File: src/rtl/redux_pkg.sv
// rtl/redux_pkg.sv - shared opcodes, instruction field positions and FSM states for the REDUX-V execute stage
package redux_pkg;

    localparam logic [2:0] OP_NOT = 3'b000;
    localparam logic [2:0] OP_AND = 3'b001;
    localparam logic [2:0] OP_OR  = 3'b010;
    localparam logic [2:0] OP_XOR = 3'b011;
    localparam logic [2:0] OP_ADD = 3'b100;
    localparam logic [2:0] OP_SUB = 3'b101;
    localparam logic [2:0] OP_SHL = 3'b110;
    localparam logic [2:0] OP_SHR = 3'b111;

    localparam int OP_MSB = 7;
    localparam int OP_LSB = 5;
    localparam int RA_MSB = 4;
    localparam int RA_LSB = 3;
    localparam int RSV_BIT = 2;
    localparam int RB_MSB = 1;
    localparam int RB_LSB = 0;

    typedef enum logic [1:0] {
        IDLE = 2'd0,
        EXEC = 2'd1,
        WB   = 2'd2
    } state_e;

endpackage

File: src/rtl/redux_regfile.sv
// rtl/redux_regfile.sv - REGS x BITS register file, two combinational reads, one synchronous write
module redux_regfile #(
    parameter int BITS = 8,
    parameter int REGS = 4,
    parameter int RW   = $clog2(REGS)
) (
    input  logic            clk_in,
    input  logic            rst_n_in,
    input  logic            we,
    input  logic [RW-1:0]   waddr,
    input  logic [BITS-1:0] wdata,
    input  logic [RW-1:0]   raddr_a,
    input  logic [RW-1:0]   raddr_b,
    output logic [BITS-1:0] rdata_a,
    output logic [BITS-1:0] rdata_b
);

    logic [BITS-1:0] regs [REGS];

    always_ff @(posedge clk_in) begin
        if (!rst_n_in) begin
            for (int i = 0; i < REGS; i++) begin
                regs[i] <= '0;
            end
        end else if (we) begin
            regs[waddr] <= wdata;
        end
    end

    assign rdata_a = regs[raddr_a];
    assign rdata_b = regs[raddr_b];

endmodule

File: src/rtl/redux_exec.sv
// rtl/redux_exec.sv - REDUX-V execute-stage sequencer driving the combinational ULA
module redux_exec
    import redux_pkg::*;
#(
    parameter int OP   = 3,
    parameter int BITS = 8,
    parameter int REGS = 4
) (
    input  logic                    clk_in,
    input  logic                    rst_n_in,
    input  logic                    instr_valid_in,
    output logic                    instr_ready_out,
    input  logic [7:0]              instr_in,
    input  logic                    load_en_in,
    input  logic [$clog2(REGS)-1:0] load_reg_in,
    input  logic [BITS-1:0]         load_data_in,
    output logic [OP-1:0]           ula_op_out,
    output logic [BITS-1:0]         ula_a_out,
    output logic [BITS-1:0]         ula_b_out,
    input  logic [BITS-1:0]         ula_result_in,
    output logic                    wb_valid_out,
    output logic [$clog2(REGS)-1:0] wb_reg_out,
    output logic [BITS-1:0]         wb_data_out,
    output logic                    busy_out
);

    localparam int RW = $clog2(REGS);

    state_e          state, state_nx;
    logic            accept;
    logic [RW-1:0]   ra_f, rb_f, ra_q;
    logic            rf_we;
    logic [RW-1:0]   rf_waddr;
    logic [BITS-1:0] rf_wdata, rf_rdata_a, rf_rdata_b;
    logic            unused_rsvd;

    assign ra_f        = RW'(instr_in[RA_MSB:RA_LSB]);
    assign rb_f        = RW'(instr_in[RB_MSB:RB_LSB]);
    assign unused_rsvd = instr_in[RSV_BIT];

    redux_regfile #(
        .BITS (BITS),
        .REGS (REGS),
        .RW   (RW)
    ) u_regfile (
        .clk_in   (clk_in),
        .rst_n_in (rst_n_in),
        .we       (rf_we),
        .waddr    (rf_waddr),
        .wdata    (rf_wdata),
        .raddr_a  (ra_f),
        .raddr_b  (rb_f),
        .rdata_a  (rf_rdata_a),
        .rdata_b  (rf_rdata_b)
    );

    // Load path only writes in IDLE and writeback only in EXEC, so one port suffices
    always_comb begin
        state_nx        = state;
        instr_ready_out = 1'b0;
        accept          = 1'b0;
        rf_we           = 1'b0;
        rf_waddr        = load_reg_in;
        rf_wdata        = load_data_in;
        wb_valid_out    = 1'b0;
        busy_out        = 1'b1;
        case (state)
            IDLE: begin
                busy_out        = 1'b0;
                instr_ready_out = !load_en_in && rst_n_in;
                rf_we           = load_en_in;
                accept          = instr_valid_in && instr_ready_out;
                if (accept) begin
                    state_nx = EXEC;
                end
            end
            EXEC: begin
                rf_we    = 1'b1;
                rf_waddr = ra_q;
                rf_wdata = ula_result_in;
                state_nx = WB;
            end
            WB: begin
                wb_valid_out = 1'b1;
                state_nx     = IDLE;
            end
            default: begin
                state_nx = IDLE;
            end
        endcase
    end

    always_ff @(posedge clk_in) begin
        if (!rst_n_in) begin
            state       <= IDLE;
            ra_q        <= '0;
            ula_op_out  <= '0;
            ula_a_out   <= '0;
            ula_b_out   <= '0;
            wb_reg_out  <= '0;
            wb_data_out <= '0;
        end else begin
            state <= state_nx;
            if (accept) begin
                ra_q       <= ra_f;
                ula_op_out <= OP'(instr_in[OP_MSB:OP_LSB]);
                ula_a_out  <= rf_rdata_a;
                ula_b_out  <= rf_rdata_b;
            end
            if (state == EXEC) begin
                wb_reg_out  <= ra_q;
                wb_data_out <= ula_result_in;
            end
        end
    end

endmodule
File: config.mk
export PLATFORM = asap7
export DESIGN_NAME = redux_exec
export DESIGN_NICKNAME = d
export VERILOG_FILES = /design/src/rtl/redux_pkg.sv /design/src/rtl/redux_regfile.sv /design/src/rtl/redux_exec.sv
export SDC_FILE = /design/constraint.sdc
export NUM_CORES = 1
export LEC_CHECK = 0
export ABC_CLOCK_PERIOD_IN_PS = 520
export BUFFER_PORTS_ARGS = -buffer_cell BUFx2_ASAP7_75t_R
export CAP_MARGIN = 0
export CORE_UTILIZATION = 25
export CORNER = WC
export CTS_CLUSTER_DIAMETER = 30
export DETAILED_ROUTE_END_ITERATION = 10
export GPL_ROUTABILITY_DRIVEN = 0
export PLACE_DENSITY = 0.46
export SETUP_SLACK_MARGIN = 2.0
export SKIP_LAST_GASP = 1
export SLEW_MARGIN = 10
export SYNTH_ARGS = -nofsm -noshare
export SYNTH_HDL_FRONTEND = slang
export SYNTH_SLANG_ARGS = --single-unit
File: constraint.sdc
# times in ps, capacitances in fF
create_clock -name clk_in -period 520 [get_ports clk_in]
set_input_delay 78 -clock clk_in [delete_from_list [all_inputs] [get_ports clk_in]]
set_output_delay 78 -clock clk_in [all_outputs]
set_load 10 [all_outputs]
Word level (Yosys, flattened, before mapping)
Memory sizes are Yosys's and may differ from the RTL's. A register that Yosys moved wholly into a read port is not among the register bits.
Index checks and enable logic that the tools add are counted.
- equal/unequal tests: 3
- mux-type cells: 16
- reductions and logical operators: 7
- operators by type and width (cell ; count):
    8-bit 2-to-1 mux ; 2
    1-bit 2-to-1 mux ; 9
    8-bit OR reduction ; 1
    2-bit 2-to-1 mux ; 3
    2-bit case mux with 2 select lines ; 1
    1-bit logical NOT ; 3
    2-bit by 1-bit == test with 1-bit output (second input constant) ; 1
    2-bit == test (second input constant) ; 1
    1-bit logical AND ; 2
    2-bit logical NOT ; 1
    2-bit inequality test (second input constant) ; 1
    1-bit case mux with 2 select lines ; 1
- register bits after elaboration: 17
- bits in writable memories: 32
- bits of input ports: 30
- output and inout bits: 32
- logic and storage cells: 32
- memories: 1
- memories (name ; words ; width ; rd ports ; clocked after memory_dff ; write ports ; line ; source):
    u_regfile.regs ; 4 ; 8 ; 2 ; 2 ; 4 ; redux_regfile.sv:18 ; logic [BITS-1:0] regs [REGS];

Longest topological paths before layout
Gate-level depths: netlist of the first run.
- depth in word-level cells: 7
- mapped depth: 9
- depth with buffers taken out: 5

Hierarchy
A second synthesis of the first run with hierarchy kept.
- cells, all modules: 457
- area, all modules: 54.617 um^2
- by module, submodules not included (module ; times used ; cells each ; area each (um^2) ; sequential area each (um^2)):
    redux_regfile ; 1 ; 260 ; 29.422 ; 9.331
    redux_exec ; 1 ; 197 ; 25.194 ; 9.623

Worst setup path before layout of the first run
No wires, ideal clock.
- path kind: register to register
- start point: register state[0]
- end point: memory u_regfile.regs[2][5]
- arrival: 373.8 ps
- required time: 492.7 ps
- setup slack: 118.9 ps
- stages on the path, launching flop included: 10
- period minus slack after synthesis: 401.1 ps
- cells stage by stage: DFFHQNx1 BUFx6f AND2x4 AOI22x1 OR4x1 BUFx3 BUFx6f NAND2x1 OA211x2 BUFx3
- RTL lines (element ; line ; source):
    start, declared ; redux_exec.sv:29 ; state_e state, state_nx;
    start signal, assigned ; redux_exec.sv:103 ; state <= state_nx;
    end, declared ; redux_regfile.sv:18 ;

Final worst setup path of the first run
- start point: register state[0]
- end point: output port instr_ready_out
- longest elaborated chain between the ends: 2
- ends and longest elaborated chain (element ; line ; source):
    2-bit logical NOT ; redux_exec.sv:67 ; case (state)
    1-bit 2-to-1 mux ; redux_exec.sv:67 ;
    end, declared ; redux_exec.sv:12 ; output logic instr_ready_out,
No other way between the ends.

==> results of run 1 <==
## power by group through the flow
stage / Sequential (µW) / Combinational [µW] / Clock (µW)
after floorplan: 132 / 53.3 / 0
after global placement: 133 / 55.9 / 0
after detailed placement: 133 / 56.5 / 0
after CTS: 129 / 56.6 / 73.9
after global routing: 129 / 59.3 / 78.1
final: 129 / 56.2 / 72.1
## state kept, by name, indices dropped and copies added (netlist names)
register	flops
u_regfile.regs	32
ula_a_out	8
ula_b_out	8
wb_data_out	8
ula_op_out	3
ra_q	2
state	2
wb_reg_out	2
## stage by stage
step	hold slack (ps)	instance area [µm²]	utilization, %	instances	setup slack [ps]
after floorplan	102	53.8	-	463	119
after global placement	110	56.1	26.3	569	44.6
after detailed placement	111	56.1	26.3	569	40.5
after CTS	31.6	57.5	26.9	582	3.99
after global routing	28.1	57.6	27.0	583	9.77
final	36.1	57.6	27.0	583	27.4
## cell type report
type	instances	area, µm²
clock buffer	13	1.34
fill	974	156
inverter	72	3.18
multi-input combinational	256	25.9
sequential	65	19.0
tap	108	3.15
timing repair buffer	69	5.09
## cell usage in the layout (no fill, tap or decap), drive strengths merged
master / synthesis / layout
AND2: 19 / 19
AND3: 13 / 13
AND4: 2 / 2
AO21: 33 / 33
AO22: 8 / 8
AOI21: 9 / 9
AOI22: 1 / 1
BUF: 70 / 82
DFFHQN: 65 / 65
INV: 72 / 72
NAND2: 44 / 44
NOR2: 9 / 9
OA21: 18 / 18
OA211: 71 / 71
OAI22: 1 / 1
OR2: 2 / 2
OR3: 17 / 17
OR4: 1 / 1
OR5: 8 / 8
## layer usage
metal	vias to the layer above	share of wire, %	global-route usage [%]
M7	-	0	0
M5	4	3.4	2.00
M2	1942	49	12.1
M6	0	0.18	0
M1	1549	-	-
M3	144	42	8.21
M4	42	5.4	1.58
## worst paths after layout
path / startpoint / end / slack (ps) / depth (start not counted)
setup reg to reg: state[0]$_SDFFE_PN0P_ / ula_b_out[5]$_SDFFE_PN0P_ / 54 / 5
hold / removal: instr_in[6] / ula_op_out[1]$_SDFFE_PN0P_ / 36 / 2
setup / recovery: state[0]$_SDFFE_PN0P_ / instr_ready_out / 27 / 4
hold reg to reg: u_regfile.regs[1][4]$_SDFFCE_PN0P_ / u_regfile.regs[1][4]$_SDFFCE_PN0P_ / 112 / 2
## cells by family after synthesis
| family | share of synthesized area, % |
|---|---|
| buffers and inverters | 16.7 |
| AOI/OAI and AO/OA | 28.6 |
| and+or+nand+nor | 19.4 |
| DFF | 35.2 |
## critical path, cell delays in order (launching register included)
cell	delay (ps)
DFFHQNx1	104
BUFx2	56
AND4x1	64
BUFx2	48
BUFx3	52
## timing repair
item | in CTS | in global routing
endpoints found under the hold margin | 0 | 0
gates resized for setup | 0 | 1
setup buffers | 0 | 1
endpoints found under the setup margin | 0 | 1
==> results.md, run 1 <==
* DRC errors left at 0
* Clock tree sinks at between 60 and 70
* Setup TNS at 0 ps
* Latest clock arrival within the worst-skew pair at 90 ps
* Period utilization at 94.7%
* Hold-fix buffers, CTS at 0
* Fraction of the yosys area taken by sequential cells at a little over a third
* Antenna Nets Post-Route at 0
* Die H at 16.7 µm
* Post-Route Skew at 5.15 ps
* Worst path arrival time at 415 ps
* Cell taking the most area after synthesis: DFFHQNx1
* Inserted Clock Buffers at 9
* Total number of vias at 3681
* GRT Util Overall at 4.84%
* Gate Count Post-Synth at 463
* Diode count at 0
* Final hold violations at 0
* # setup viols final at 0
* Status: complete, no violations
* Tightest Pin Transition at 205 ps
* Number of I/O port buffers at 60
* Fmax at about 2000 MHz
* Syn_area_per_cell at 0.116 µm²
* Detailed placement HPWL at approximately 840 µm
* PD cells at 4460 nW/µm²
* Clock transition at the registers of the reported paths at around 30 ps
* Final Max Tran Viols at 0
* Clock Path Buffers at 2
* Max VDD drop at approximately 0.85 mV
* Final total power at 257 µW
* Fin nets at between 500 and 600
* Vias per cell at 6.31
* Sw frac at 28.9%
* M4 Wirelength at 59 µm
* RSZ-0062 raised after global routing: no
* Remaining Overflow, GRT at 0
* First-pass GRT wire length at 1720 µm
* Share of the synthesized area in the top cell type at 35.2%
* Clock power frac at 28.0%
* H-tree depth at 3
* Crit path launch type: flip-flop
* Most used DFF post-synth: DFFHQNx1
* Crit Path Max Fanout at 7
* Core ar. at ~210 µm²
* DR WL/cell at around 1.9 µm
* Row cnt at 54
* Pre-antenna DRT Iters at 4
* Internal power at 182 µW
* Crit path time final at 493 ps
* Number of synthesized register bits at between 60 and 70
* Switching pwr at 74.2 µW
* Total of max-cap violations at 0
* Leak pwr at 0.716 µW
* Clock root cell: BUFx4
* Initial Utilization at 25.2%
* Total Die Area at 278 µm²
* Fraction of layout cells with a size suffix above 1 at 40.8%
* Vias in the first global route at 3458
* CTS tree: done
* M3 routed WL at 465 µm
* First DRT Iteration DRCs at roughly 120
* Synth Warn # at 1
* WL M2 at 533 µm
* Critical Path RT at 442 ps
* IO Count at 62
* Crit. End Element: output port
* Critical path class: flip-flop to output port
* Hold Path Class: input port to flip-flop
* Largest net degree at the start of global routing at 59
* Slew margin rel. at 35.9%
* Mapped Area at 53.8 µm²
* Synth top cells by count: 71 x INVx1, 71 x OA211x2, 65 x DFFHQNx1
* Drt total wl at 1100 µm
* Die X at approximately 17 µm
* P&R area growth vs syn at 6.99%
* Reg power frac at 50.1%
* Netlist cell types at 24
* Net Count, Synth at 493
* Synth async-reset ratio at 0%
* Synth area leaders: DFFHQNx1 35%, OA211x2 15%, NAND2x1 7.0%, INVx1 5.8%, BUFx3 5.5%
* Combinational fraction of design power at 21.9%
Power figures use the tool's default switching activity.
==> inputs of run 2 (changes only) <==
--- a/config.mk
+++ b/config.mk
@@ -5,15 +5,15 @@
 export SDC_FILE = /design/constraint.sdc
 export NUM_CORES = 1
 export LEC_CHECK = 0
-export ABC_CLOCK_PERIOD_IN_PS = 520
 export BUFFER_PORTS_ARGS = -buffer_cell BUFx2_ASAP7_75t_R
 export CAP_MARGIN = 0
-export CORE_UTILIZATION = 25
+export CORE_UTILIZATION = 35
 export CORNER = WC
+export CTS_BUF_LIST = BUFx2_ASAP7_75t_R BUFx4_ASAP7_75t_R BUFx8_ASAP7_75t_R
 export CTS_CLUSTER_DIAMETER = 30
 export DETAILED_ROUTE_END_ITERATION = 10
 export GPL_ROUTABILITY_DRIVEN = 0
-export PLACE_DENSITY = 0.46
+export PLACE_DENSITY = 0.58
 export SETUP_SLACK_MARGIN = 2.0
 export SKIP_LAST_GASP = 1
 export SLEW_MARGIN = 10
==> run 2 against run 1 <==
Total power fell by 0.47%. Worst setup slack lost 5.8 ps. Via count grew 2.6%. Register-to-register slack worse by 7 ps. Largest cell class unchanged. Clock power down 0.7%. Core utilization is 11 points higher. Combinational power shrank 1%. Clock-buffer cell count is 3 lower. Die area is 25% lower. Non-clock buffer count is 3 lower. First-iteration DRC count decreased by 32%. Hold slack worse by 1.1 ps.
==> results.md, run 2 (synthesis gave the netlist of run 1 again) <==
* Vias in the first global route at 3569 (+3.2%)
* Fmax at 2010 MHz (-1.2%)
* Internal power at 177 µW (-3.0%)
* First-pass GRT wire length at 1680 µm (-2.0%)
* Worst hold stages at 2 (unchanged)
* Hold Path Class: input port to flip-flop
* Latest clock arrival within the worst-skew pair at 91 ps (about the same)
* Final hold violations at 0 (unchanged)
* R2r setup slk at 47 ps (-7 ps)
* Die H at 14.4 µm (-14%)
* Switching pwr at 78.4 µW (+5.7%)
* Fraction of layout cells with a size suffix above 1 at 41.1% (+0.21 points)
* Dpl ws at 7.90 ps (-32.6 ps)
* Remaining Overflow, GRT at 0 (unchanged)
* Reg power frac at 50.3% (+0.2 points)
* RSZ-0062 raised after global routing: no
* Worst R2R End: ula_a_out[7]$_SDFFE_PN0P_
* Worst path arrival time at 420 ps (+6 ps)
* Fin nets at 500 (-0.60%)
* Hold-critical path endpoint: ula_op_out[2]$_SDFFE_PN0P_
* Detailed placement HPWL at 763 µm (-9.6%)
* Final Max Tran Viols at 0 (unchanged)
* Design area at 56.8 µm² (-1.2%)
* H-tree depth at 3 (unchanged)
* Max VDD drop at 1.04 mV (+22%)
* Fill count at 779 (-20%)
* # setup viols final at 0 (unchanged)
* Max reg flops at 32 (unchanged)
* Total Die Area at 207 µm² (-25%)
* Commonest non-fill, non-tap cells in the layout: 71 x OA211x2, 70 x INVx1, 66 x BUFx2
* Placed cell area at 55.4 µm² (-1.2%)
* Worst Hold Slack at 35.0 ps (-1.10 ps)
* Highest cell delay on the worst timing path at 141 ps (+37 ps)
* Crit path cell chain: AND4x1 > BUFx2
* CTS tree: done
* Clock power frac at 28.0% (about the same)
* P&R area growth vs syn at 5.66%
* Clock root cell: BUFx4
* Pre-antenna DRT Iters at 2 (-2)
* Area of the multi-input gates at 25.9 µm² (unchanged)
* CP max-delay cell: DFFHQNx1
* Diode count at 0 (unchanged)
* Reg2Reg Depth at 4 (-1)
* Sw frac at 30.7% (+1.8 points)
* Largest net degree at the start of global routing at 59 (unchanged)
* Total of max-cap violations at 0 (unchanged)
* Period utilization at 95.8% (+1.1 points)
* PD cells at 4500 nW/µm² (+0.78%)
* Critical Path RT at 442 ps (about the same)
* Hold-fix buffers, CTS at 0 (unchanged)
* DRC errors left at 0 (unchanged)
* M4 Wirelength at 70 µm (+19%)
* FF-to-FF Start: state[0]$_SDFFE_PN0P_
* GRT Util Overall at 6.25% (+1.4 points)
* M3 routed WL at 433 µm (-6.9%)
* Status: complete, no violations
* Post-Route Skew at 6.66 ps (+1.51 ps)
* Worst setup margin at 21.6 ps (-5.79 ps)
* Antenna Nets Post-Route at 0 (unchanged)
* Most flops, register: u_regfile.regs
* Total number of vias at 3777 (+2.6%)
* Crit path time final at 498 ps (+5.78 ps)
* Commonest non-fill, non-tap cell in the layout: OA211x2
* DR WL/cell at 1.81 µm (-3.9%)
* Clock tree sinks at 65 (unchanged)
* WL M2 at 482 µm (-9.6%)
* Initial Utilization at 35.8% (+11 points)
* First DRT Iteration DRCs at 81 (-32%)
* Vias per cell at 6.68 (+5.9%)
* Drt total wl at 1020 µm (-6.8%)
* Slew margin rel. at 33.5% (-2.4 points)
* Setup TNS at 0 ps (unchanged)
* Register area at 19.0 µm² (unchanged)
* Clock Path Buffers at 2 (unchanged)
* Crit Path Max Fanout at 10 (+3)
* Combinational fraction of design power at 21.7% (-0.2 points)
* Number of I/O port buffers at 60 (unchanged)
* Crit path launch type: flip-flop
* Leak pwr at 0.712 µW (-0.51%)
* Die X at 14.4 µm (-14%)
* Critical path class: flip-flop to output port
* Post-CTS setup buffers at 0 (unchanged)
* Row cnt at 45 (-17%)
* IO Count at 62 (unchanged)
* Core ar. at 150 µm² (-30%)
* Tightest Pin Transition at 213 ps (+7.69 ps)
* Inserted Clock Buffers at 9 (unchanged)
* Crit. End Element: output port
* Worst Hold Launch: instr_in[7]
* Clock transition at the registers of the reported paths at 32 ps (+2 ps)
* Final total power at 256 µW (-0.47%)
run 2: final cells by class:
| cell class | instances | share of cell area [%] |
|---|---|---|
| multi-input combinational | 256 | 45.5 |
| clock inverter | 6 | 0.718 |
| inverter | 72 | 5.62 |
| clock buffer | 10 | 1.74 |
| timing repair buffer | 66 | 8.49 |
| tap | 90 | 4.62 |
| sequential | 65 | 33.3 |
run 2: worst max-delay path by stage:
stage | startpoint | endpoint | slack [ps] | cells after the start
2_1_floorplan | state[0]$_SDFFE_PN0P_ | u_regfile.regs[2][5]$_SDFFCE_PN0P_ | 119 | 9
3_3_place_gp | state[0]$_SDFFE_PN0P_ | ula_a_out[7]$_SDFFE_PN0P_ | 12 | 4
3_5_place_dp | state[0]$_SDFFE_PN0P_ | ula_b_out[3]$_SDFFE_PN0P_ | 8 | 4
4_1_cts | state[0]$_SDFFE_PN0P_ | instr_ready_out | 21 | 2
5_1_grt | state[0]$_SDFFE_PN0P_ | instr_ready_out | 5 | 2
6_report | state[0]$_SDFFE_PN0P_ | instr_ready_out | 22 | 2
run 2: power groups by stage:
stage / logic, µW / clock network, µW / registers [µW]
after floorplan: 53.3 / 0 / 132
after global placement: 55.1 / 0 / 133
after detailed placement: 55.8 / 0 / 133
after CTS: 56.0 / 72.6 / 129
after global routing: 58.7 / 77.2 / 129
final: 55.6 / 71.6 / 129
run 2: metrics by stage:
step / utilization, % / instances
final: 37.8 / 565
after global routing: 37.8 / 565
after detailed placement: 36.9 / 549
after CTS: 37.8 / 565
after floorplan: - / 463
after global placement: 36.9 / 549
run 2: timing repair:
action / 4_1_cts / 5_1_grt
hold endpoints to repair: 0 / 0
endpoints found under the setup margin: 7 / 0
gates resized for setup: 1 / 0
run 2: metal layers:
metal	vias to the layer above	share of wire (%)	GRT usage, %
M1	1546	-	-
M2	2029	47	15.3
M3	163	42	10.7
M4	39	6.8	2.18
M5	0	3.7	2.55
M6	0	0	0
M7	-	0	0
run 2: worst max-delay path, delay by kind of cell (launching register included):
| kind | cells | cell delay (ps) |
|---|---|---|
| flip-flops | 1 | 141 |
| buffers and inverters | 1 | 79 |
| AND/OR/NAND/NOR | 1 | 107 |
==> inputs of run 3 (changes only) <==
--- a/config.mk
+++ b/config.mk
@@ -5,16 +5,15 @@
 export SDC_FILE = /design/constraint.sdc
 export NUM_CORES = 1
 export LEC_CHECK = 0
-export BUFFER_PORTS_ARGS = -buffer_cell BUFx2_ASAP7_75t_R
 export CAP_MARGIN = 0
 export CORE_UTILIZATION = 35
 export CORNER = WC
 export CTS_BUF_LIST = BUFx2_ASAP7_75t_R BUFx4_ASAP7_75t_R BUFx8_ASAP7_75t_R
 export CTS_CLUSTER_DIAMETER = 30
 export DETAILED_ROUTE_END_ITERATION = 10
+export DONT_BUFFER_PORTS = 1
 export GPL_ROUTABILITY_DRIVEN = 0
-export PLACE_DENSITY = 0.58
-export SETUP_SLACK_MARGIN = 2.0
+export SETUP_SLACK_MARGIN = 15.0
 export SKIP_LAST_GASP = 1
 export SLEW_MARGIN = 10
 export SYNTH_ARGS = -nofsm -noshare
==> run 3 against run 2 <==
Worst setup slack improved by 24 ps. Clock power up 3.9%. Critical endpoint unchanged. Hold slack lost 26 ps. First-iteration DRC count increased by 73%. Via count decreased by 8.0%. Final area down 7.5%.
==> results.md, run 3 (synthesis gave the netlist of run 1 again) <==
* Inserted Clock Buffers at 9 (unchanged)
* Fin nets at 441 (-12%)
* Clock root cell: BUFx4
* Placed insts at 489 (-11%)
* CTS tree: done
* Remaining Overflow, GRT at 0 (unchanged)
* Clock power frac at 29.9% (+1.9 points)
* Fill count at 727 (-6.7%)
* GR Util M3 at 9.94% (-0.79 points)
* Largest net degree at the start of global routing at 43 (-27%)
* Total of max-cap violations at 0 (unchanged)
* Critical path class: flip-flop to output port
* Detailed placement HPWL at 746 µm (-2.2%)
* RSZ-0062 raised after global routing: no
* Total Die Area at 207 µm² (unchanged)
* Setup TNS at 0 ps (unchanged)
* Crit path time final at 474 ps (-24.1 ps)
* # setup viols final at 0 (unchanged)
* Final total power at 249 µW (-2.7%)
* Crit path launch type: flip-flop
* Final Max Tran Viols at 0 (unchanged)
* Commonest non-fill, non-tap cells in the layout: 71 x INVx1, 71 x OA211x2, 65 x DFFHQNx1
* Tightest Pin Transition at 209 ps (-4.13 ps)
* Worst path arrival time at 396 ps (-24 ps)
* Most flops, register: u_regfile.regs
* Switching pwr at 75.8 µW (-3.3%)
* Drt total wl at 999 µm (-2.3%)
* Total number of vias at 3474 (-8.0%)
* Antenna Nets Post-Route at 0 (unchanged)
* Core ar. at 150 µm² (unchanged)
* Initial Utilization at 35.8% (unchanged)
* H-tree depth at 3 (unchanged)
* Max VDD drop at 1.03 mV (-1.5%)
* Fraction of layout cells with a size suffix above 1 at 32.5% (-8.6 points)
* Crit path from: state[0]$_SDFFE_PN0P_
* Crit Path Max Fanout at 10 (unchanged)
* Crit. End Element: output port
* GRT Util Overall at 5.93% (-0.32 points)
* Worst Hold Slack at 8.75 ps (-26.2 ps)
* Post-Layout Cell Count at 506 (-10%)
* Max reg flops at 32 (unchanged)
* P&R area growth vs syn at -2.25%
* Worst Hold Launch: instr_in[7]
* Clock tree sinks at 65 (unchanged)
* First DRT Iteration DRCs at 140 (+73%)
* DRC errors left at 0 (unchanged)
* Reg power frac at 51.7% (+1.4 points)
* Post-cts gate resize count at 0 (-1)
* Vias per cell at 6.87 (+2.7%)
* First-pass GRT wire length at 1600 µm (-5.2%)
* Combinational fraction of design power at 18.4% (-3.3 points)
* Period utilization at 91.2% (-4.6 points)
* Latest clock arrival within the worst-skew pair at 91 ps (about the same)
* Fmax at 2110 MHz (+5.1%)
* Routing usage on M4 at 2.08% (-0.095 points)
* Leak pwr at 0.626 µW (-12%)
* Hold Path Class: input port to flip-flop
* Die H at 14.4 µm (unchanged)
* Post-layout utilization of the core at 35.0% (-2.8 points)
* Sw frac at 30.5% (-0.19 points)
* Slew margin rel. at 34.7% (+1.3 points)
* Internal power at 172 µW (-2.4%)
* Clock transition at the registers of the reported paths at 34 ps (+3 ps)
* Row cnt at 45 (unchanged)
* Die X at 14.4 µm (unchanged)
* Vias in the first global route at 3147 (-12%)
* Diode count at 0 (unchanged)
* Pre-antenna DRT Iters at 4 (+2)
* FF-to-FF Start: state[0]$_SDFFE_PN0P_
* Post-Route Skew at 5.77 ps (-0.892 ps)
* Final hold violations at 0 (unchanged)
* Status: complete, no violations
* PD cells at 4730 nW/µm² (+5.2%)
* Critical Path RT at 442 ps (about the same)
* Number of I/O port buffers at 0 (-100%)
* Clock Path Buffers at 2 (unchanged)
* DR WL/cell at 1.97 µm (+9.0%)
* GRT busiest layer: M2
* IO Count at 62 (unchanged)
* M2 Track Usage GR at 14.7% (-0.61 points)
run 3: what timing repair did:
action	in CTS	in global routing
setup buffers	0	0
setup endpoints to repair	0	0
hold buffers	1	0
hold endpoints to repair	18	0
run 3: layout make-up:
class                   instances  area (µm²)  share of cell area [%]
flip-flops and latches         65        19.0                    36.0
clock inverters                 7       0.554                    1.05
multi-input cells             256        25.9                    49.2
repair buffers                  7       0.510                   0.970
clock buffers                   9       0.919                    1.75
inverters                      72        3.18                    6.04
well taps                      90        2.62                    4.99
run 3: metal layers:
layer  wire, µm  vias up
M6            0        0
M4           82       37
M5           45        0
M1            -     1428
M3          406      144
M7            0        -
M2          466     1865
run 3: path summary, 6_finish.rpt:
path	slack, ps	to	cells past startpoint
hold / removal	9	ula_op_out[2]$_SDFFE_PN0P_	1
setup / recovery	46	instr_ready_out	2
hold reg to reg	110	u_regfile.regs[1][0]$_SDFFCE_PN0P_	2
setup reg to reg	48	u_regfile.regs[2][4]$_SDFFCE_PN0P_	5
run 3: stage by stage:
stage / cell area [µm²] / setup WS, ps
5_1_grt: 52.6 / 26.0
2_1_floorplan: 53.8 / 119
3_5_place_dp: 51.0 / 53.2
4_1_cts: 52.6 / 43.5
6_report: 52.6 / 45.7
3_3_place_gp: 51.0 / 56.0
run 3: critical path, cell delays in order, from the launching register on:
cell and delay (ps):
DFFHQNx1 139, AND4x1 84, BUFx2 79
run 3: power groups by stage:
stage	Clock [µW]	Combinational [µW]	Sequential, µW
6_report	74.4	45.9	129
5_1_grt	80.2	48.3	129
4_1_cts	75.5	46.3	129
3_5_place_dp	0	45.6	133
3_3_place_gp	0	45.1	133
2_1_floorplan	0	53.3	132
